===== config.mk =====
export PLATFORM = ihp-sg13g2
export DESIGN_NAME = pbch_demapper_flat
export DESIGN_NICKNAME = d
export VERILOG_FILES = /design/src/rtl/pbch_demapper_if.sv /design/src/rtl/pbch_demapper.sv /design/src/flat_wrapper.sv
export SDC_FILE = /design/constraint.sdc
export NUM_CORES = 1
export LEC_CHECK = 0
export BUFFER_PORTS_ARGS = -buffer_cell sg13g2_buf_4
export CAP_MARGIN = 30
export CORE_MARGIN = 20
export CORE_UTILIZATION = 45
export CTS_CLUSTER_SIZE = 6
export DETAILED_ROUTE_END_ITERATION = 8
export PLACE_DENSITY = 0.71
export SLEW_MARGIN = 30
export SYNTH_ARGS = -nofsm -noshare
export SYNTH_HDL_FRONTEND = slang
export SYNTH_SLANG_ARGS = --single-unit
export TNS_END_PERCENT = 50

===== constraint.sdc =====
create_clock -name clk_i -period 3.4 [get_ports clk_i]
set_clock_uncertainty 0.05 [all_clocks]
set_input_delay 0.68 -clock clk_i [delete_from_list [all_inputs] [get_ports clk_i]]
set_output_delay 0.68 -clock clk_i [all_outputs]
set_load 0.02 [all_outputs]

===== src/rtl/pbch_demapper_if.sv =====
// Stream bundle for the PBCH demapper: FFT RE input plus the LLR and DMRS output streams.
interface pbch_demapper_if #(
    parameter int IN_DW  = 32,
    parameter int LLR_DW = 8
);
    logic [IN_DW-1:0]    s_axis_in_tdata;
    logic                s_axis_in_tvalid;

    logic [2*LLR_DW-1:0] m_axis_llr_tdata;
    logic                m_axis_llr_tvalid;
    logic                m_axis_llr_tlast;
    logic [8:0]          m_axis_llr_tuser;

    logic [IN_DW-1:0]    m_axis_dmrs_tdata;
    logic                m_axis_dmrs_tvalid;
    logic [7:0]          m_axis_dmrs_tuser;

    modport slave (
        input  s_axis_in_tdata, s_axis_in_tvalid,
        output m_axis_llr_tdata, m_axis_llr_tvalid, m_axis_llr_tlast, m_axis_llr_tuser,
        output m_axis_dmrs_tdata, m_axis_dmrs_tvalid, m_axis_dmrs_tuser
    );

    modport master (
        output s_axis_in_tdata, s_axis_in_tvalid,
        input  m_axis_llr_tdata, m_axis_llr_tvalid, m_axis_llr_tlast, m_axis_llr_tuser,
        input  m_axis_dmrs_tdata, m_axis_dmrs_tvalid, m_axis_dmrs_tuser
    );
endinterface


===== src/rtl/pbch_demapper.sv =====
// Splits the three PBCH symbols of an SSB into QPSK soft bits (data REs) and raw DMRS REs.
module pbch_demapper #(
    parameter int IN_DW     = 32,
    parameter int LLR_DW    = 8,
    parameter int LLR_SHIFT = 8
) (
    input  logic                 clk_i,
    input  logic                 reset_i,
    input  logic [9:0]           N_id_i,
    input  logic                 N_id_valid_i,
    input  logic                 PBCH_start_i,
    pbch_demapper_if.slave       axis,
    output logic                 busy_o,
    output logic                 restart_o
);
    localparam int CW    = IN_DW / 2;
    localparam int POS_I = 2 ** (LLR_DW - 1) - 1;
    localparam logic signed [CW-1:0] POS = CW'(POS_I);
    localparam logic signed [CW-1:0] NEG = CW'(-POS_I);

    typedef enum logic {IDLE, SYM} state_t;

    state_t              state_q;
    logic [9:0]          nid_q;
    logic                nid_ok_q;
    logic [1:0]          v_q;
    logic [1:0]          sym_q;
    logic [7:0]          sc_q;
    logic [8:0]          data_idx_q;
    logic [7:0]          dmrs_idx_q;

    logic [2*LLR_DW-1:0] llr_tdata_q;
    logic                llr_tvalid_q;
    logic                llr_tlast_q;
    logic [8:0]          llr_tuser_q;
    logic [IN_DW-1:0]    dmrs_tdata_q;
    logic                dmrs_tvalid_q;
    logic [7:0]          dmrs_tuser_q;
    logic                restart_q;

    logic                ssb_start, beat, restart, is_sss, is_dmrs, is_data, last_beat;
    logic [1:0]          cur_sym, cur_v;
    logic [7:0]          cur_sc, cur_dmrs_idx;
    logic [8:0]          cur_data_idx;
    logic [2*LLR_DW-1:0] llr_word_d;
    logic                unused_nid_hi;

    assign unused_nid_hi = ^nid_q[9:2];

    // A start beat always re-syncs: the current beat becomes sym 0, sc 0 with a fresh v.
    always_comb begin
        ssb_start    = axis.s_axis_in_tvalid & PBCH_start_i & nid_ok_q;
        beat         = axis.s_axis_in_tvalid & ((state_q == SYM) | ssb_start);
        restart      = ssb_start & (state_q == SYM);
        cur_sym      = ssb_start ? 2'd0 : sym_q;
        cur_sc       = ssb_start ? 8'd0 : sc_q;
        cur_v        = ssb_start ? nid_q[1:0] : v_q;
        cur_data_idx = ssb_start ? 9'd0 : data_idx_q;
        cur_dmrs_idx = ssb_start ? 8'd0 : dmrs_idx_q;
        is_sss       = (cur_sym == 2'd1) && (cur_sc >= 8'd48) && (cur_sc <= 8'd191);
        is_dmrs      = beat & ~is_sss & (cur_sc[1:0] == cur_v);
        is_data      = beat & ~is_sss & (cur_sc[1:0] != cur_v);
        last_beat    = (cur_sym == 2'd2) && (cur_sc == 8'd239);
    end

    // gi = 0 is the real component (low half), gi = 1 the imaginary one.
    for (genvar gi = 0; gi < 2; gi++) begin : g_llr
        logic signed [CW-1:0] shifted;
        assign shifted = $signed(axis.s_axis_in_tdata[gi*CW +: CW]) >>> LLR_SHIFT;
        assign llr_word_d[gi*LLR_DW +: LLR_DW] =
            (shifted > POS) ? POS[LLR_DW-1:0] :
            (shifted < NEG) ? NEG[LLR_DW-1:0] : shifted[LLR_DW-1:0];
    end

    always_ff @(posedge clk_i) begin
        if (reset_i) begin
            state_q       <= IDLE;
            nid_q         <= '0;
            nid_ok_q      <= 1'b0;
            v_q           <= '0;
            sym_q         <= '0;
            sc_q          <= '0;
            data_idx_q    <= '0;
            dmrs_idx_q    <= '0;
            llr_tdata_q   <= '0;
            llr_tvalid_q  <= 1'b0;
            llr_tlast_q   <= 1'b0;
            llr_tuser_q   <= '0;
            dmrs_tdata_q  <= '0;
            dmrs_tvalid_q <= 1'b0;
            dmrs_tuser_q  <= '0;
            restart_q     <= 1'b0;
        end else begin
            llr_tvalid_q  <= is_data;
            llr_tdata_q   <= is_data ? llr_word_d : '0;
            llr_tuser_q   <= is_data ? cur_data_idx : '0;
            llr_tlast_q   <= is_data && (cur_data_idx == 9'd431);
            dmrs_tvalid_q <= is_dmrs;
            dmrs_tdata_q  <= is_dmrs ? axis.s_axis_in_tdata : '0;
            dmrs_tuser_q  <= is_dmrs ? cur_dmrs_idx : '0;
            restart_q     <= restart;

            // v is captured only at SSB start, so a load taken mid-SSB waits for the next one.
            if (N_id_valid_i) begin
                nid_q    <= N_id_i;
                nid_ok_q <= 1'b1;
            end

            if (beat) begin
                v_q        <= cur_v;
                data_idx_q <= cur_data_idx + 9'(is_data);
                dmrs_idx_q <= cur_dmrs_idx + 8'(is_dmrs);
                if (last_beat) begin
                    state_q <= IDLE;
                    sym_q   <= '0;
                    sc_q    <= '0;
                end else begin
                    state_q <= SYM;
                    if (cur_sc == 8'd239) begin
                        sc_q  <= '0;
                        sym_q <= cur_sym + 2'd1;
                    end else begin
                        sc_q  <= cur_sc + 8'd1;
                        sym_q <= cur_sym;
                    end
                end
            end
        end
    end

    assign busy_o                  = (state_q == SYM);
    assign restart_o               = restart_q;
    assign axis.m_axis_llr_tdata   = llr_tdata_q;
    assign axis.m_axis_llr_tvalid  = llr_tvalid_q;
    assign axis.m_axis_llr_tlast   = llr_tlast_q;
    assign axis.m_axis_llr_tuser   = llr_tuser_q;
    assign axis.m_axis_dmrs_tdata  = dmrs_tdata_q;
    assign axis.m_axis_dmrs_tvalid = dmrs_tvalid_q;
    assign axis.m_axis_dmrs_tuser  = dmrs_tuser_q;
endmodule


===== src/flat_wrapper.sv =====
// flat-port wrapper written by rule: the top's interface ports become plain ports
module pbch_demapper_flat 
#(
    parameter int IN_DW     = 32,
    parameter int LLR_DW    = 8,
    parameter int LLR_SHIFT = 8
)
  (clk_i, reset_i, N_id_i, N_id_valid_i, PBCH_start_i, busy_o, restart_o, axis_s_axis_in_tdata, axis_s_axis_in_tvalid, axis_m_axis_llr_tdata, axis_m_axis_llr_tvalid, axis_m_axis_llr_tlast, axis_m_axis_llr_tuser, axis_m_axis_dmrs_tdata, axis_m_axis_dmrs_tvalid, axis_m_axis_dmrs_tuser);
  pbch_demapper_if #(.IN_DW(IN_DW), .LLR_DW(LLR_DW)) axis_i ();
  input  logic clk_i;
  input  logic reset_i;
  input  logic [9:0] N_id_i;
  input  logic N_id_valid_i;
  input  logic PBCH_start_i;
  output logic busy_o;
  output logic restart_o;
  input wire logic [$bits(axis_i.s_axis_in_tdata)-1:0] axis_s_axis_in_tdata;
  input wire logic [$bits(axis_i.s_axis_in_tvalid)-1:0] axis_s_axis_in_tvalid;
  output wire logic [$bits(axis_i.m_axis_llr_tdata)-1:0] axis_m_axis_llr_tdata;
  output wire logic [$bits(axis_i.m_axis_llr_tvalid)-1:0] axis_m_axis_llr_tvalid;
  output wire logic [$bits(axis_i.m_axis_llr_tlast)-1:0] axis_m_axis_llr_tlast;
  output wire logic [$bits(axis_i.m_axis_llr_tuser)-1:0] axis_m_axis_llr_tuser;
  output wire logic [$bits(axis_i.m_axis_dmrs_tdata)-1:0] axis_m_axis_dmrs_tdata;
  output wire logic [$bits(axis_i.m_axis_dmrs_tvalid)-1:0] axis_m_axis_dmrs_tvalid;
  output wire logic [$bits(axis_i.m_axis_dmrs_tuser)-1:0] axis_m_axis_dmrs_tuser;
  assign axis_i.s_axis_in_tdata = axis_s_axis_in_tdata;
  assign axis_i.s_axis_in_tvalid = axis_s_axis_in_tvalid;
  assign axis_m_axis_llr_tdata = axis_i.m_axis_llr_tdata;
  assign axis_m_axis_llr_tvalid = axis_i.m_axis_llr_tvalid;
  assign axis_m_axis_llr_tlast = axis_i.m_axis_llr_tlast;
  assign axis_m_axis_llr_tuser = axis_i.m_axis_llr_tuser;
  assign axis_m_axis_dmrs_tdata = axis_i.m_axis_dmrs_tdata;
  assign axis_m_axis_dmrs_tvalid = axis_i.m_axis_dmrs_tvalid;
  assign axis_m_axis_dmrs_tuser = axis_i.m_axis_dmrs_tuser;
  pbch_demapper #(.IN_DW(IN_DW), .LLR_DW(LLR_DW), .LLR_SHIFT(LLR_SHIFT)) u_core (.clk_i(clk_i), .reset_i(reset_i), .N_id_i(N_id_i), .N_id_valid_i(N_id_valid_i), .PBCH_start_i(PBCH_start_i), .axis(axis_i), .busy_o(busy_o), .restart_o(restart_o));
endmodule

===== ihp-sg13g2_excerpts/config.mk =====
# Excerpt of ihp-sg13g2/config.mk
# A value set with ?= is a default, which the design's own settings replace.
export DONT_USE_CELLS += \
sg13g2_lgcp_1 \
sg13g2_sighold \
sg13g2_slgcp_1 \
sg13g2_dfrbp_2
export MIN_ROUTING_LAYER    ?= Metal2
export MAX_ROUTING_LAYER    ?= Metal5

===== ihp-sg13g2_excerpts/tech.lef =====
# Excerpt of ihp-sg13g2/lef/sg13g2_tech.lef
LAYER Metal2
  TYPE ROUTING ;
  DIRECTION VERTICAL ;
  PITCH 0.48 ;
  WIDTH 0.20 ;
END Metal2
LAYER Metal3
  TYPE ROUTING ;
  DIRECTION HORIZONTAL ;
  PITCH 0.42 ;
  WIDTH 0.20 ;
END Metal3
LAYER Metal4
  TYPE ROUTING ;
  DIRECTION VERTICAL ;
  PITCH 0.48 ;
  WIDTH 0.20 ;
END Metal4
LAYER Metal5
  TYPE ROUTING ;
  DIRECTION HORIZONTAL ;
  PITCH 0.42 ;
  WIDTH 0.20 ;
END Metal5
# Excerpt of ihp-sg13g2/lef/sg13g2_stdcell.lef
SITE CoreSite
  CLASS CORE ;
  SIZE 0.48 BY 3.78 ;
END CoreSite

===== ihp-sg13g2_excerpts/setRC.tcl =====
# Excerpt of ihp-sg13g2/setRC.tcl
# Resistance in kohm and capacitance in pF, per um of wire. Final timing uses extracted values instead.
set_layer_rc -layer Metal2 -resistance 2.53519E-03 -capacitance 1.69121E-04
set_layer_rc -layer Metal3 -resistance 1.54329E-03 -capacitance 1.82832E-04
set_layer_rc -layer Metal4 -resistance 6.31424E-04 -capacitance 1.66454E-04
set_layer_rc -layer Metal5 -resistance 6.84051E-04 -capacitance 8.57431E-05
set_wire_rc -signal -resistance 2.07259E-03 -capacitance 1.73072E-04
set_wire_rc -clock -resistance 2.48603E-03 -capacitance 1.44812E-04

===== ihp-sg13g2_excerpts/cells.lib =====
/* Excerpt of the cell library that the flow read, with its values unchanged. It holds, for a
   selection of cell families, the type with the most total area after synthesis (run 1). Some cells
   of the worst setup path after layout (run 1) are included. Some of that path's arcs have their
   delay table, with only the index points near the path's slews and loads. The other tables are
   samples, cut to their first index points. Everything else is left out. */
/* ihp-sg13g2/lib/sg13g2_stdcell_typ_1p20V_25C.lib */
library (sg13g2_stdcell_typ_1p20V_25C) {
  delay_model : table_lookup;
  capacitive_load_unit (1,pf);
  leakage_power_unit : "1pW";
  time_unit : "1ns";
  voltage_unit : "1V";
  input_threshold_pct_fall : 50;
  input_threshold_pct_rise : 50;
  nom_temperature : 25;
  nom_voltage : 1.2;
  output_threshold_pct_fall : 50;
  output_threshold_pct_rise : 50;
  slew_lower_threshold_pct_fall : 20;
  slew_lower_threshold_pct_rise : 20;
  slew_upper_threshold_pct_fall : 80;
  slew_upper_threshold_pct_rise : 80;
  operating_conditions (sg13g2_stdcell_typ_1p20V_25C) {
    process : 1;
    temperature : 25;
    voltage : 1.2;
  }
  power_lut_template (POWER_7x7ds1) {
    variable_1 : input_transition_time;
    variable_2 : total_output_net_capacitance;
  }
  lu_table_template (TIMING_DELAY_7x7ds1) {
    variable_1 : input_net_transition;
    variable_2 : total_output_net_capacitance;
  }
  power_lut_template (passive_POWER_7x1ds1) {
    variable_1 : input_transition_time;
  }
  cell (sg13g2_and2_1) {
    area : 9.072;
    pin (X) {
      direction : "output";
      function : "(A*B)";
      timing () {
        related_pin : "A";
        timing_sense : positive_unate;
        timing_type : combinational;
        cell_fall (TIMING_DELAY_7x7ds1) {
          index_1 ("0.0186, 0.0966, 0.174");
          index_2 ("0.001, 0.0234, 0.039");
          values ( \
            "0.0563805, 0.112298, 0.147222", \
            "0.0899375, 0.147249, 0.182314", \
            "0.110853, 0.169767, 0.205039" \
          );
        }
      }
    }
    pin (A) {
      direction : "input";
      capacitance : 0.00254256;
      rise_capacitance : 0.00254437;
      fall_capacitance : 0.00254074;
    }
    pin (B) {
      direction : "input";
      capacitance : 0.00253612;
      rise_capacitance : 0.0025895;
      fall_capacitance : 0.00248274;
    }
  }
  cell (sg13g2_and3_1) {
    area : 12.7008;
    pin (X) {
      direction : "output";
      function : "(A*B*C)";
      timing () {
        related_pin : "B";
        timing_sense : positive_unate;
        timing_type : combinational;
        cell_fall (TIMING_DELAY_7x7ds1) {
          index_1 ("0.0186, 0.0966, 0.174");
          index_2 ("0.001, 0.0234, 0.039");
          values ( \
            "0.0656577, 0.1233, 0.158554", \
            "0.102498, 0.161188, 0.196473", \
            "0.126763, 0.187159, 0.222501" \
          );
        }
      }
    }
    pin (A) {
      direction : "input";
      capacitance : 0.00253572;
      rise_capacitance : 0.0025286;
      fall_capacitance : 0.00254283;
    }
    pin (B) {
      direction : "input";
      capacitance : 0.00251441;
      rise_capacitance : 0.00255653;
      fall_capacitance : 0.00247229;
    }
    pin (C) {
      direction : "input";
      capacitance : 0.00252248;
      rise_capacitance : 0.00257661;
      fall_capacitance : 0.00246835;
    }
  }
  cell (sg13g2_buf_1) {
    area : 7.2576;
    pin (X) {
      direction : "output";
      function : "A";
      timing () {
        related_pin : "A";
        timing_sense : positive_unate;
        timing_type : combinational;
        cell_rise (TIMING_DELAY_7x7ds1) {
          index_1 ("0.0966, 0.174, 0.3294, 0.6408");
          index_2 ("0.001, 0.0234, 0.039, 0.0648");
          values ( \
            "0.0829743, 0.149228, 0.192875, 0.26469", \
            "0.103788, 0.170779, 0.214343, 0.286279", \
            "0.132908, 0.202704, 0.246186, 0.317797", \
            "0.172056, 0.249008, 0.292117, 0.363637" \
          );
        }
      }
    }
    pin (A) {
      direction : "input";
      capacitance : 0.00226339;
      rise_capacitance : 0.00229273;
      fall_capacitance : 0.00223405;
    }
  }
  cell (sg13g2_buf_4) {
    area : 14.5152;
    pin (X) {
      direction : "output";
      function : "A";
      timing () {
        related_pin : "A";
        timing_sense : positive_unate;
        timing_type : combinational;
        cell_fall (TIMING_DELAY_7x7ds1) {
          index_1 ("0.0186, 0.0966, 0.174");
          index_2 ("0.001, 0.0936");
          values ( \
            "0.0624446, 0.126646", \
            "0.0998451, 0.165055", \
            "0.124525, 0.191821" \
          );
        }
      }
    }
    pin (A) {
      direction : "input";
      capacitance : 0.00370215;
      rise_capacitance : 0.0038592;
      fall_capacitance : 0.00354511;
    }
  }
  cell (sg13g2_dfrbpq_1) {
    area : 48.9888;
    cell_leakage_power : 510.516;
    pin (Q) {
      direction : "output";
      function : "IQ";
    }
    pin (CLK) {
      direction : "input";
      capacitance : 0.00276968;
      rise_capacitance : 0.00296935;
      fall_capacitance : 0.00253673;
      internal_power () {
        rise_power (passive_POWER_7x1ds1) {
          index_1 ("0.0186, 0.0966, 0.174");
          values ( \
            "0.0110468, 0.0106605, 0.0106869" \
          );
        }
      }
    }
    pin (D) {
      direction : "input";
      capacitance : 0.00141962;
      rise_capacitance : 0.00140953;
      fall_capacitance : 0.00142972;
    }
    pin (RESET_B) {
      direction : "input";
      capacitance : 0.00508666;
      rise_capacitance : 0.00509659;
      fall_capacitance : 0.00507838;
    }
    ff (IQ,IQN) {
      clear : "RESET_B'";
      clocked_on : "CLK";
      next_state : "D";
    }
  }
  cell (sg13g2_inv_1) {
    area : 5.4432;
    cell_leakage_power : 63.0032;
    pin (Y) {
      direction : "output";
      function : "!(A)";
    }
    pin (A) {
      direction : "input";
      capacitance : 0.00286745;
      rise_capacitance : 0.0029192;
      fall_capacitance : 0.00281571;
    }
  }
  cell (sg13g2_nor2_1) {
    area : 7.2576;
    cell_leakage_power : 82.9235;
    pin (Y) {
      direction : "output";
      function : "!(A+B)";
      timing () {
        related_pin : "B";
        timing_sense : negative_unate;
        timing_type : combinational;
        cell_fall (TIMING_DELAY_7x7ds1) {
          index_1 ("0.0966, 0.174, 0.3294");
          index_2 ("0.001, 0.0234");
          values ( \
            "0.0431965, 0.119781", \
            "0.0545436, 0.154157", \
            "0.0688692, 0.205559" \
          );
        }
      }
      internal_power () {
        related_pin : "B";
        rise_power (POWER_7x7ds1) {
          index_1 ("0.0186, 0.0966");
          index_2 ("0.001, 0.0234, 0.039");
          values ( \
            "0.00214703, 0.00254861, 0.00255102", \
            "0.00206685, 0.00230515, 0.00233929" \
          );
        }
      }
    }
    pin (A) {
      direction : "input";
      capacitance : 0.00304068;
      rise_capacitance : 0.00301218;
      fall_capacitance : 0.00306918;
    }
    pin (B) {
      direction : "input";
      capacitance : 0.00291906;
      rise_capacitance : 0.00299277;
      fall_capacitance : 0.00284534;
    }
  }
  cell (sg13g2_o21ai_1) {
    area : 9.072;
    pin (Y) {
      direction : "output";
      function : "!((A1+A2)*B1)";
      timing () {
        related_pin : "A1";
        timing_sense : negative_unate;
        timing_type : combinational;
        cell_rise (TIMING_DELAY_7x7ds1) {
          index_1 ("0.0186, 0.0966, 0.174");
          index_2 ("0.001, 0.0234, 0.039");
          values ( \
            "0.0668415, 0.223627, 0.330984", \
            "0.0953483, 0.256032, 0.363672", \
            "0.113884, 0.283765, 0.391799" \
          );
        }
      }
    }
    pin (A1) {
      direction : "input";
      capacitance : 0.00337155;
      rise_capacitance : 0.00346418;
      fall_capacitance : 0.00327892;
    }
    pin (A2) {
      direction : "input";
      capacitance : 0.0033406;
      rise_capacitance : 0.00352754;
      fall_capacitance : 0.00315366;
    }
    pin (B1) {
      direction : "input";
      capacitance : 0.00320963;
      rise_capacitance : 0.00329962;
      fall_capacitance : 0.00311964;
    }
  }
}

; Word level (Yosys, flattened, before mapping)
; Index checks and enable logic that the tools add are counted.
[classes]
n_addsub = 4
mul = 0
div_mod_pow = 0
magnitude_cmp = 6
eq_ne = 6
n_shift = 0
mux = 14
n_bitwise = 11
reduce_logical = 8
[ops]
columns = operator, n
row1 = $mux W8, 6
row2 = $gt A8 B8 Y1 const B, 2
row3 = $lt A8 B8 Y1 const B, 2
row4 = $mux W7, 2
row5 = $add A9 B1 Y9, 1
row6 = $eq A9 B9 Y1 const B, 1
row7 = $mux W9, 1
row8 = $add A8 B1 Y8, 1
row9 = $add A8 B1 Y8 const B, 1
row10 = $eq A8 B8 Y1 const B, 1
row11 = $ge A8 B6 Y1 const B, 1
row12 = $le A8 B8 Y1 const B, 1
row13 = $mux W2, 4
row14 = $and A1 B1 Y1, 7
row15 = $reduce_or A3 Y1, 2
row16 = $logic_and A1 B1 Y1, 4
row17 = $reduce_or A2 Y1, 2
row18 = $not A1 Y1, 3
row19 = $add A2 B1 Y2 const B, 1
row20 = $eq A2 B1 Y1 const B, 1
row21 = $eq A2 B2 Y1, 1
row22 = $eq A2 B2 Y1 const B, 1
row23 = $ne A2 B2 Y1, 1
row24 = $mux W1, 1
row25 = $or A1 B1 Y1, 1
[totals]
regBits = 102
latchBits = 0
ram_bits = 0
mem_bits_ro = 0
in_bits = 47
output_inout_bits = 70
mem_count = 0

; Logic depth before layout (Yosys ltp)
; Gate-level depths: netlist (run 1).
[depth]
ltp_word = 11
depth_mapped = 8

; Worst setup path after synthesis (run 1)
; OpenSTA, ideal clock, no wires.
[synth_path]
path_type = input to register
startpoint = input axis_s_axis_in_tvalid
endpoint = register u_core.data_idx_q[6]
setup_time_ps = 118
arrival_time_ps = 1429
slack_ps = 1803
stages = 7
n_path_buf = 2
cell_sequence = buf_2 > and2_1 > nand2_1 > a221oi_1 > buf_2 > nand4_1 > mux2_1
[synth_via]
elab_chain_len = 10
word_cells_on_any_way = 18
[synth_lines]
columns = item, line
row1 = start: declaration, flat_wrapper.sv:18  ; input wire logic [$bits(axis_i.s_axis_in_tvalid)-1:0] axis_s_axis_in_tvalid;
row2 = $and A1 B1 Y1 (2 in series), pbch_demapper.sv:52  ; ssb_start = axis.s_axis_in_tvalid & PBCH_start_i & nid_ok_q;
row3 = $mux W8 / $mux W2 (equally long branches), "pbch_demapper.sv:56, pbch_demapper.sv:55"
row4 = $ge A8 B6 Y1 / $eq A2 B1 Y1 (equally long branches), pbch_demapper.sv:60  ; is_sss = (cur_sym == 2'd1) && (cur_sc >= 8'd48) && (cur_sc <= 8'd191);
row5 = $logic_and A1 B1 Y1 (2 in series), pbch_demapper.sv:60
row6 = $not A1 Y1, pbch_demapper.sv:62  ; is_data = beat & ~is_sss & (cur_sc[1:0] != cur_v);
row7 = $and A1 B1 Y1 (2 in series), pbch_demapper.sv:62
row8 = $add A9 B1 Y9, pbch_demapper.sv:111  ; data_idx_q <= cur_data_idx + 9'(is_data);
row9 = end signal: assignment, pbch_demapper.sv:111
row10 = end: declaration, pbch_demapper.sv:29  ; logic [8:0] data_idx_q;
; Parallel ways exist; a longest one is shown, timed or not.
; A chain may end at the register's enable or synchronous reset.

; Worst setup path after layout (run 1)
[layout_path]
startpoint = input axis_s_axis_in_tvalid
endpoint = register u_core.dmrs_tdata_q[18], in the netlist u_core.axis.m_axis_dmrs_tdata[18]
[layout_via]
elab_chain_len = 11
word_cells_on_any_way = 18
[layout_lines]
columns = item, line
row1 = $and A1 B1 Y1 (2 in series), pbch_demapper.sv:52
row2 = $mux W8 / $mux W2 (equally long branches), "pbch_demapper.sv:56, pbch_demapper.sv:55"
row3 = $ge A8 B6 Y1 / $eq A2 B1 Y1 (equally long branches), pbch_demapper.sv:60
row4 = $logic_and A1 B1 Y1 (2 in series), pbch_demapper.sv:60
row5 = $not A1 Y1, pbch_demapper.sv:61  ; is_dmrs = beat & ~is_sss & (cur_sc[1:0] == cur_v);
row6 = $and A1 B1 Y1, pbch_demapper.sv:61
row7 = $and A1 B1 Y1 (*), pbch_demapper.sv:61
row8 = $not A1 Y1 (no source line) (*), -
row9 = $reduce_or A2 Y1 (no source line) (*), -
row10 = end signal: assignment, pbch_demapper.sv:99  ; dmrs_tdata_q <= is_dmrs ? axis.s_axis_in_tdata : '0;
row11 = end: declaration, pbch_demapper.sv:36  ; logic [IN_DW-1:0] dmrs_tdata_q;
; Every way passes the cells marked *; elsewhere a longest branch is shown, timed or not.

; Cells and area after synthesis (run 1), for the excerpt's cell types
[synth_cell_usage]
columns = cell, n, area_um2
row1 = dfrbpq_1, 102, 4996.9
row2 = nor2_1, 79, 573.4
row3 = inv_1, 46, 250.4
row4 = and2_1, 25, 226.8
row5 = o21ai_1, 9, 81.6
row6 = and3_1, 6, 76.2
row7 = buf_1, 8, 58.1
row8 = buf_4, 2, 29.0
row9 = types not in the excerpt (23), 133, 1435.1
row10 = total, 410, 7727.4

; Cell delays on the worst setup path of the routed design (run 1)
; Extracted parasitics: loads include the wires, and delays are computed at the effective capacitance, not at the whole load.
[layout_path_start]
path_type = input to register
port_arrival_ns = 0.6800
[layout_arcs]
columns = cell, arc, edge_in_out, wire_delay_in_ns, input_slew_ns, fanout, load_pF, arc_delay_ns, out_arrival_ns
row1 = buf_4, A to X, fall to fall, 0.0000, 0.0001, 7, 0.0339, 0.0760, 0.7560
row2 = and3_1, B to X, fall to fall, 0.0005, 0.0387, 4, 0.0202, 0.1247, 0.8812
row3 = buf_1, A to X, fall to fall, 0.0002, 0.0728, 6, 0.0325, 0.1518, 1.0332
row4 = and2_1, A to X, fall to fall, 0.0004, 0.1063, 5, 0.0231, 0.1492, 1.1828
row5 = o21ai_1, A1 to Y, fall to rise, 0.0003, 0.0792, 7, 0.0375, 0.3452, 1.5283
row6 = buf_1, A to X, rise to rise, 0.0004, 0.3898, 6, 0.0251, 0.2162, 1.7449
row7 = buf_1, A to X, rise to rise, 0.0004, 0.1109, 8, 0.0374, 0.1921, 1.9375
row8 = nor2_1, B to Y, rise to fall, 0.0005, 0.1580, 1, 0.0036, 0.0634, 2.0014
[layout_path_end]
arrival_time_ns = 2.0014
required_time_ns = 3.5655
slack_ns = 1.5641

==> flow_summary.json, run 1 <==
{
  "status": "finished, violations left",
  "violations": "fanout limit",
  "r2r_cells": 7,
  "seq_power_share_pct": 68.6,
  "rsz0062_at_grt": "no",
  "fill_cells": 817,
  "path_delay_family": "buffers and inverters",
  "ff_latch_area_um2": 5000,
  "worstSetupStartpointType": "primary input",
  "cts.sinks": 102,
  "cp.buffers_inverters": 4,
  "drv_slew": 0,
  "firstDrtPassIters": 4,
  "syn_to_final_growth_pct": 35.1,
  "yosys-top-cells-count": "102 x dfrbpq_1, 79 x nor2_1, 46 x inv_1, 25 x and2_1, 24 x a21oi_1",
  "maxCapViolations": 0,
  "hp-start": "u_core.dmrs_idx_q[7]$_SDFFE_PP0P_",
  "route.detailed.drc": 0,
  "synth_mux_area_share_pct": 1.41,
  "avgSynthCellArea_um2": 18.8,
  "vdd_drop_max_uv": 2660,
  "die_area_um2": 29300,
  "synth_comb_area_leader": "simple AND/OR/NAND/NOR gates",
  "maxSlewHeadroom_pct": 84.4,
  "holdPathEnd": "u_core.axis.m_axis_dmrs_tuser[7]$_SDFF_PP0_",
  "yosys_warnings": 1,
  "reg2reg_from": "u_core.sc_q[0]$_SDFFE_PP0P_",
  "synthCells": 410,
  "initialDrtViolationCount": 122,
  "dp_hpwl_um": 11600,
  "power_switching_share_pct": 14.7,
  "whs_path_depth": 1,
  "hold_violations": 0,
  "cp-end-kind": "flop",
  "start_util_pct": 47.4,
  "critPathMaxFanout": 8,
  "synth-xor-area-share_pct": 1.50,
  "setup_total_negative_slack_ns": 0,
  "rrSetupSlack_ns": 1.75,
  "portBuffers": 108,
  "synth_compound_area_share_pct": 6.97,
  "clock_latency_ns": 0.34,
  "cp_slowest_stage_delay_ns": 0.35,
  "cts_hold_buf": 0,
  "path_common_cell": "buf_1",
  "via_per_inst": 4.93,
  "die_h_um": 171,
  "critPathKind": "primary input to flop",
  "wl_um": 14600,
  "tightestPinTransition_ns": 0.390,
  "p_leak_nw": 427,
  "syn-cell-area_um2": 7730,
  "htree_levels": 4,
  "setup_viol": 0,
  "clk_path_buf_depth": 2,
  "synth_top_cell_by_area": "dfrbpq_1",
  "clkSlewWorstSetupHoldPaths_ns": 0.04,
  "drive_gt1_share_pct": 19.8,
  "die_w_um": 171,
  "post_drt_wl_per_cell_um": 22.6,
  "pin_count": 117,
  "routabilityCongestion": 0.500,
  "p_per_area_nw_per_um2": 230,
  "hold-worst-slack_ns": 0.247,
  "layout.nets": 684,
  "critPathArrivalTime_ns": 2.00,
  "seq_area_frac_synth_pct": 64.7,
  "core_region_area_um2": 16300,
  "synth_most_common_cell": "dfrbpq_1",
  "ys.flop_type": "dfrbpq_1",
  "dr_total_vias": 3183,
  "min_path_type": "flop to flop",
  "grtUsageTotal_pct": 6.90,
  "cp_slowest_cell": "o21ai_1",
  "yosys.area_share.simple_pct": 20.1,
  "n_antenna_cell": 0,
  "drv_fanout": 1,
  "internal_power_mw": 2.04,
  "cts-root-buf": "buf_4",
  "path_cells": "buf_4 > and3_1 > buf_1 > and2_1 > o21ai_1 > buf_1 > buf_1 > nor2_1",
  "cts_tree": "built",
  "cp.required_ns": 3.57,
  "antenna_found_initial": 0,
  "fp-row-count": 33,
  "ctsResizeCount": 0,
  "grt_pass1_vias": 3384,
  "period_needed_ns": 1.84,
  "synth_top_area_share_pct": 64.7,
  "post-cts-setup-buffer-count": 0,
  "max_freq_mhz": 545,
  "grt.overflow.total": 0,
  "cts_buffers": 17,
  "grt_max_degree": 17,
  "antenna_left": 0,
  "netlist_top_cells_area": "dfrbpq_1 65%, nor2_1 7.4%, inv_1 3.2%",
  "netSwitchingPower_mw": 0.353,
  "p_comb_share_pct": 4.1,
  "synth_seq_cells": 102,
  "grt_pass1_wl_um": 22600,
  "fin_crit_sh_pct": 54.0,
  "pwr-share-clk_pct": 27.3,
  "synth.distinct_cells": 31,
  "multi_input_area_um2": 2310,
  "nWellTaps": 0,
  "regToRegEndpoint": "u_core.axis.m_axis_dmrs_tdata[18]$_SDFF_PP0_"
}
==> cell type report <==
cell class / count / area share [%]
sequential: 102 / 47.9
multi-input combinational: 243 / 22.2
timing repair buffer: 125 / 16.2
tie: 102 / 7.09
clock buffer: 17 / 3.75
inverter: 46 / 2.40
clock inverter: 10 / 0.521
==> power by group through the flow <==
stage | clock network [mW] | logic, mW | registers (mW)
2_1_floorplan | 0 | 0.0447 | 1.67
3_3_place_gp | 0 | 0.0959 | 1.66
3_5_place_dp | 0 | 0.0972 | 1.66
4_1_cts | 0.678 | 0.0980 | 1.64
5_1_grt | 0.717 | 0.111 | 1.64
6_report | 0.654 | 0.0993 | 1.65
==> worst max-delay path by stage <==
stage          cells past startpoint                   from                                            to  slack [ns]
2_1_floorplan                      7  axis_s_axis_in_tvalid             u_core.data_idx_q[6]$_SDFFE_PP0P_        1.80
3_3_place_gp                       8  axis_s_axis_in_tvalid  u_core.axis.m_axis_dmrs_tdata[18]$_SDFF_PP0_        1.19
3_5_place_dp                       8  axis_s_axis_in_tvalid  u_core.axis.m_axis_dmrs_tdata[18]$_SDFF_PP0_        1.16
4_1_cts                            8  axis_s_axis_in_tvalid  u_core.axis.m_axis_dmrs_tdata[18]$_SDFF_PP0_        1.51
5_1_grt                            8  axis_s_axis_in_tvalid  u_core.axis.m_axis_dmrs_tdata[19]$_SDFF_PP0_        1.40
6_report                           8  axis_s_axis_in_tvalid  u_core.axis.m_axis_dmrs_tdata[18]$_SDFF_PP0_        1.56
==> cell families (layout without fill, tap and decap cells) <==
logic type             after synthesis  count (layout)
AND/OR/NAND/NOR                    178             178
buffers and inverters               64             198
other                                1             102
AO/OA/AOI/OAI                       51              51
XOR/XNOR                             8               8
multiplexers                         6               6
flip-flops                         102             102
==> state kept, by name, indices dropped and copies added (netlist names) <==
register	flops
u_core.nid_q	2
u_core.v_q	2
u_core.axis.m_axis_llr_tvalid	1
u_core.nid_ok_q	1
u_core.dmrs_idx_q	8
u_core.axis.m_axis_llr_tuser	9
u_core.axis.m_axis_llr_tlast	1
u_core.busy_o	1
u_core.axis.m_axis_dmrs_tuser	8
u_core.sym_q	2
u_core.sc_q	8
u_core.axis.m_axis_dmrs_tvalid	1
u_core.axis.m_axis_dmrs_tdata	32
u_core.axis.m_axis_llr_tdata	16
u_core.restart_o	1
u_core.data_idx_q	9
==> per-stage QoR <==
step           power, mW  setup WS, ns  cells  cell area, µm²  utilization, %
2_1_floorplan       1.71          1.80    511            8460               -
3_3_place_gp        1.76          1.19    618            9990            61.4
3_5_place_dp        1.76          1.16    618            9990            61.4
4_1_cts             2.42          1.51    645           10400            64.1
5_1_grt             2.47          1.40    645           10400            64.1
6_report            2.40          1.56    645           10400            64.1
==> worst register-to-register path: cells and delay by family, from the launching register on <==
family / cells / stage delay [ns]
xor gates and xnor gates: 1 / 0.27
DFF: 1 / 0.28
and+or+nand+nor: 2 / 0.21
AOI/OAI and AO/OA: 2 / 0.38
buffers and inverters: 2 / 0.35
==> routing by layer <==
metal / wire length, µm / up-vias / track usage (%)
Metal1: - / 1777 / -
Metal2: 7400 / 1336 / 16.8
Metal5: 22 / - / 0
Metal3: 6710 / 67 / 11.2
Metal4: 460 / 3 / 0.204
==> layout by cell type, fill, tap and decap left out, types with 3 or more instances in the layout <==
master    count
buf_4       109
dfrbpq_1    102
tiehi       102
nor2_1       79
inv_1        56
and2_1       25
a21oi_1      24
buf_1        17
buf_8        16
nand3_1      15
nand2_1      13
o21ai_1       9
nand4_1       8
a221oi_1      8
nor3_1        7
nand2b_1      7
a21o_1        6
and3_1        6
mux2_1        6
xnor2_1       5
and4_1        4
or3_1         4
nor4_1        4
xor2_1        3
a22oi_1       3
No activity file was read; power rests on OpenSTA's default activity.
==> run 2, diff against run 1 <==
Clock period 3.4 ns to 1.8 ns, I/O delays scaled along.
==> run 2 against run 1 <==
Global-route usage is 0.11 points higher. Highest routed layer is now Metal4. The flow still finishes with violations (fanout limit). Largest cell class unchanged. Critical path type is now flop to flop. First-iteration DRC count is 14% lower. Critical path depth is 2 lower. Combinational power is 91% higher. Final cell count is 0.78% higher. Die area stayed put. Worst hold slack worse by 0.13 ns. Wire length is 1.6% higher.
==> flow_summary.json, run 2 (synthesis results as in run 1) <==
{
  "syn_to_final_growth_pct": 35.6,
  "start_util_pct": 47.4,
  "path_cells": "xnor2_1 > nand2_2 > a221oi_1 > o21ai_1 > buf_1 > nor2_1",
  "multi_input_area_um2": 2310,
  "post_drt_wl_per_cell_um": 22.8,
  "maxSlewHeadroom_pct": 81.6,
  "critPathMaxFanout": 8,
  "cts_hold_buf": 0,
  "cp.required_ns": 1.95,
  "post-cts-setup-buffer-count": 0,
  "internal_power_mw": 3.86,
  "status": "finished, violations left",
  "maxCapViolations": 0,
  "die_w_um": 171,
  "setup_total_negative_slack_ns": 0,
  "ff_latch_area_um2": 5000,
  "pwr-share-clk_pct": 27.3,
  "critPathKind": "flop to flop",
  "setup_ws_ns": 0.305,
  "p_leak_nw": 425,
  "cts-root-buf": "buf_4",
  "layout_common_cells": "109 x buf_4, 102 x dfrbpq_1, 102 x tiehi",
  "violations": "fanout limit",
  "regToRegEndpoint": "u_core.axis.m_axis_dmrs_tdata[16]$_SDFF_PP0_",
  "drive_gt1_share_pct": 20.3,
  "hold_violations": 0,
  "clkSlewWorstSetupHoldPaths_ns": 0.04,
  "die_h_um": 171,
  "die_area_um2": 29300,
  "route.detailed.drc": 0,
  "p_comb_share_pct": 4.2,
  "fill_cells": 822,
  "dp_hpwl_um": 12000,
  "dr_total_vias": 3246,
  "grt_pass1_vias": 3341,
  "clk_path_buf_depth": 2,
  "via_per_inst": 4.99,
  "rsz0062_at_grt": "no",
  "netSwitchingPower_mw": 0.672,
  "cts.sinks": 102,
  "reg2reg_from": "u_core.sc_q[0]$_SDFFE_PP0P_",
  "p_total_mw": 4.54,
  "dpl_worst_slack_ns": 0.170,
  "layout.nets": 689,
  "cp_slowest_stage_delay_ns": 0.28,
  "setup_viol": 0,
  "cts_tree": "built",
  "fin_crit_sh_pct": 83.1,
  "grt_pass1_wl_um": 22800,
  "grt_max_degree": 17,
  "crit_path_end": "u_core.axis.m_axis_dmrs_tdata[16]$_SDFF_PP0_",
  "antenna_left": 0,
  "grtUsageTotal_pct": 7.01,
  "pin_count": 117,
  "initialDrtViolationCount": 105,
  "vdd_drop_max_uv": 7530,
  "period_needed_ns": 1.49,
  "cp_slowest_cell": "xnor2_1",
  "r2r_cells": 6,
  "clock_latency_ns": 0.33,
  "cts_buffers": 17,
  "htree_levels": 4,
  "min_path_type": "primary input to flop",
  "p_per_area_nw_per_um2": 433,
  "max_freq_mhz": 669,
  "final_common_cell": "buf_4",
  "core_region_area_um2": 16300,
  "wl_um": 14800,
  "firstDrtPassIters": 4,
  "tightestPinTransition_ns": 0.461,
  "ctsResizeCount": 0,
  "fp-row-count": 33,
  "portBuffers": 108,
  "power_switching_share_pct": 14.8,
  "grt.overflow.total": 0,
  "nWellTaps": 0,
  "startpoint": "u_core.sc_q[0]$_SDFFE_PP0P_",
  "worstSetupStartpointType": "flop",
  "drv_fanout": 1,
  "routabilityCongestion": 0.500,
  "rrSetupSlack_ns": 0.31,
  "cp-end-kind": "flop",
  "antenna_found_initial": 0,
  "n_antenna_cell": 0,
  "seq_power_share_pct": 68.5,
  "critPathArrivalTime_ns": 1.65,
  "drv_slew": 0,
  "largest_reg_flops": 32
}
run 2: power groups by stage:
stage               sequential [mW]  clock, mW  combinational, mW
finish                         3.11       1.24              0.190
global route                   3.11       1.36              0.211
CTS                            3.11       1.28              0.186
detailed placement             3.14          0              0.185
global placement               3.14          0              0.182
floorplan                      3.15          0             0.0844
run 2: through the flow:
stage | hold WS [ns] | std cells | instance area, µm² | utilization [%]
after floorplan | 0.215 | 511 | 8460 | -
after CTS | 0.102 | 650 | 10500 | 64.4
after detailed placement | 0.237 | 623 | 10000 | 61.6
after global routing | 0.0834 | 650 | 10500 | 64.4
after global placement | 0.220 | 623 | 10000 | 61.6
final | 0.118 | 650 | 10500 | 64.4
run 2: cell type report:
| cell class | count | share of cell area [%] |
|---|---|---|
| Multi-Input combinational cell | 243 | 22.1 |
| Tie cell | 102 | 7.06 |
| Clock buffer | 17 | 3.74 |
| Timing Repair Buffer | 130 | 16.5 |
| Inverter | 46 | 2.39 |
| Sequential cell | 102 | 47.7 |
| Clock inverter | 10 | 0.519 |
run 2: per-layer routing:
layer | track usage [%] | vias up | wire length (µm)
Metal1 | - | 1797 | -
Metal2 | 17.5 | 1380 | 7660
Metal3 | 11.2 | 69 | 6840
Metal4 | 0 | 0 | 325
Metal5 | 0 | - | 0
run 2: worst min-delay path by stage:
stage | to | startpoint | cells past startpoint
2_1_floorplan | u_core.axis.m_axis_dmrs_tuser[7]$_SDFF_PP0_ | u_core.dmrs_idx_q[7]$_SDFFE_PP0P_ | 1
4_1_cts | u_core.axis.m_axis_dmrs_tdata[19]$_SDFF_PP0_ | axis_s_axis_in_tdata[19] | 3
5_1_grt | u_core.axis.m_axis_dmrs_tdata[2]$_SDFF_PP0_ | axis_s_axis_in_tdata[2] | 3
3_3_place_gp | u_core.axis.m_axis_dmrs_tuser[7]$_SDFF_PP0_ | u_core.dmrs_idx_q[7]$_SDFFE_PP0P_ | 1
6_report | u_core.axis.m_axis_dmrs_tdata[20]$_SDFF_PP0_ | axis_s_axis_in_tdata[20] | 3
3_5_place_dp | u_core.axis.m_axis_dmrs_tuser[7]$_SDFF_PP0_ | u_core.dmrs_idx_q[7]$_SDFFE_PP0P_ | 1
run 2: worst max-delay path, delay by kind of cell, from the launching register on:
| kind | cells | cell delay (ns) |
|---|---|---|
| AO/OA/AOI/OAI | 2 | 0.39 |
| XOR/XNOR | 1 | 0.28 |
| flip-flops | 1 | 0.26 |
| AND/OR/NAND/NOR | 2 | 0.20 |
| buffers and inverters | 1 | 0.19 |
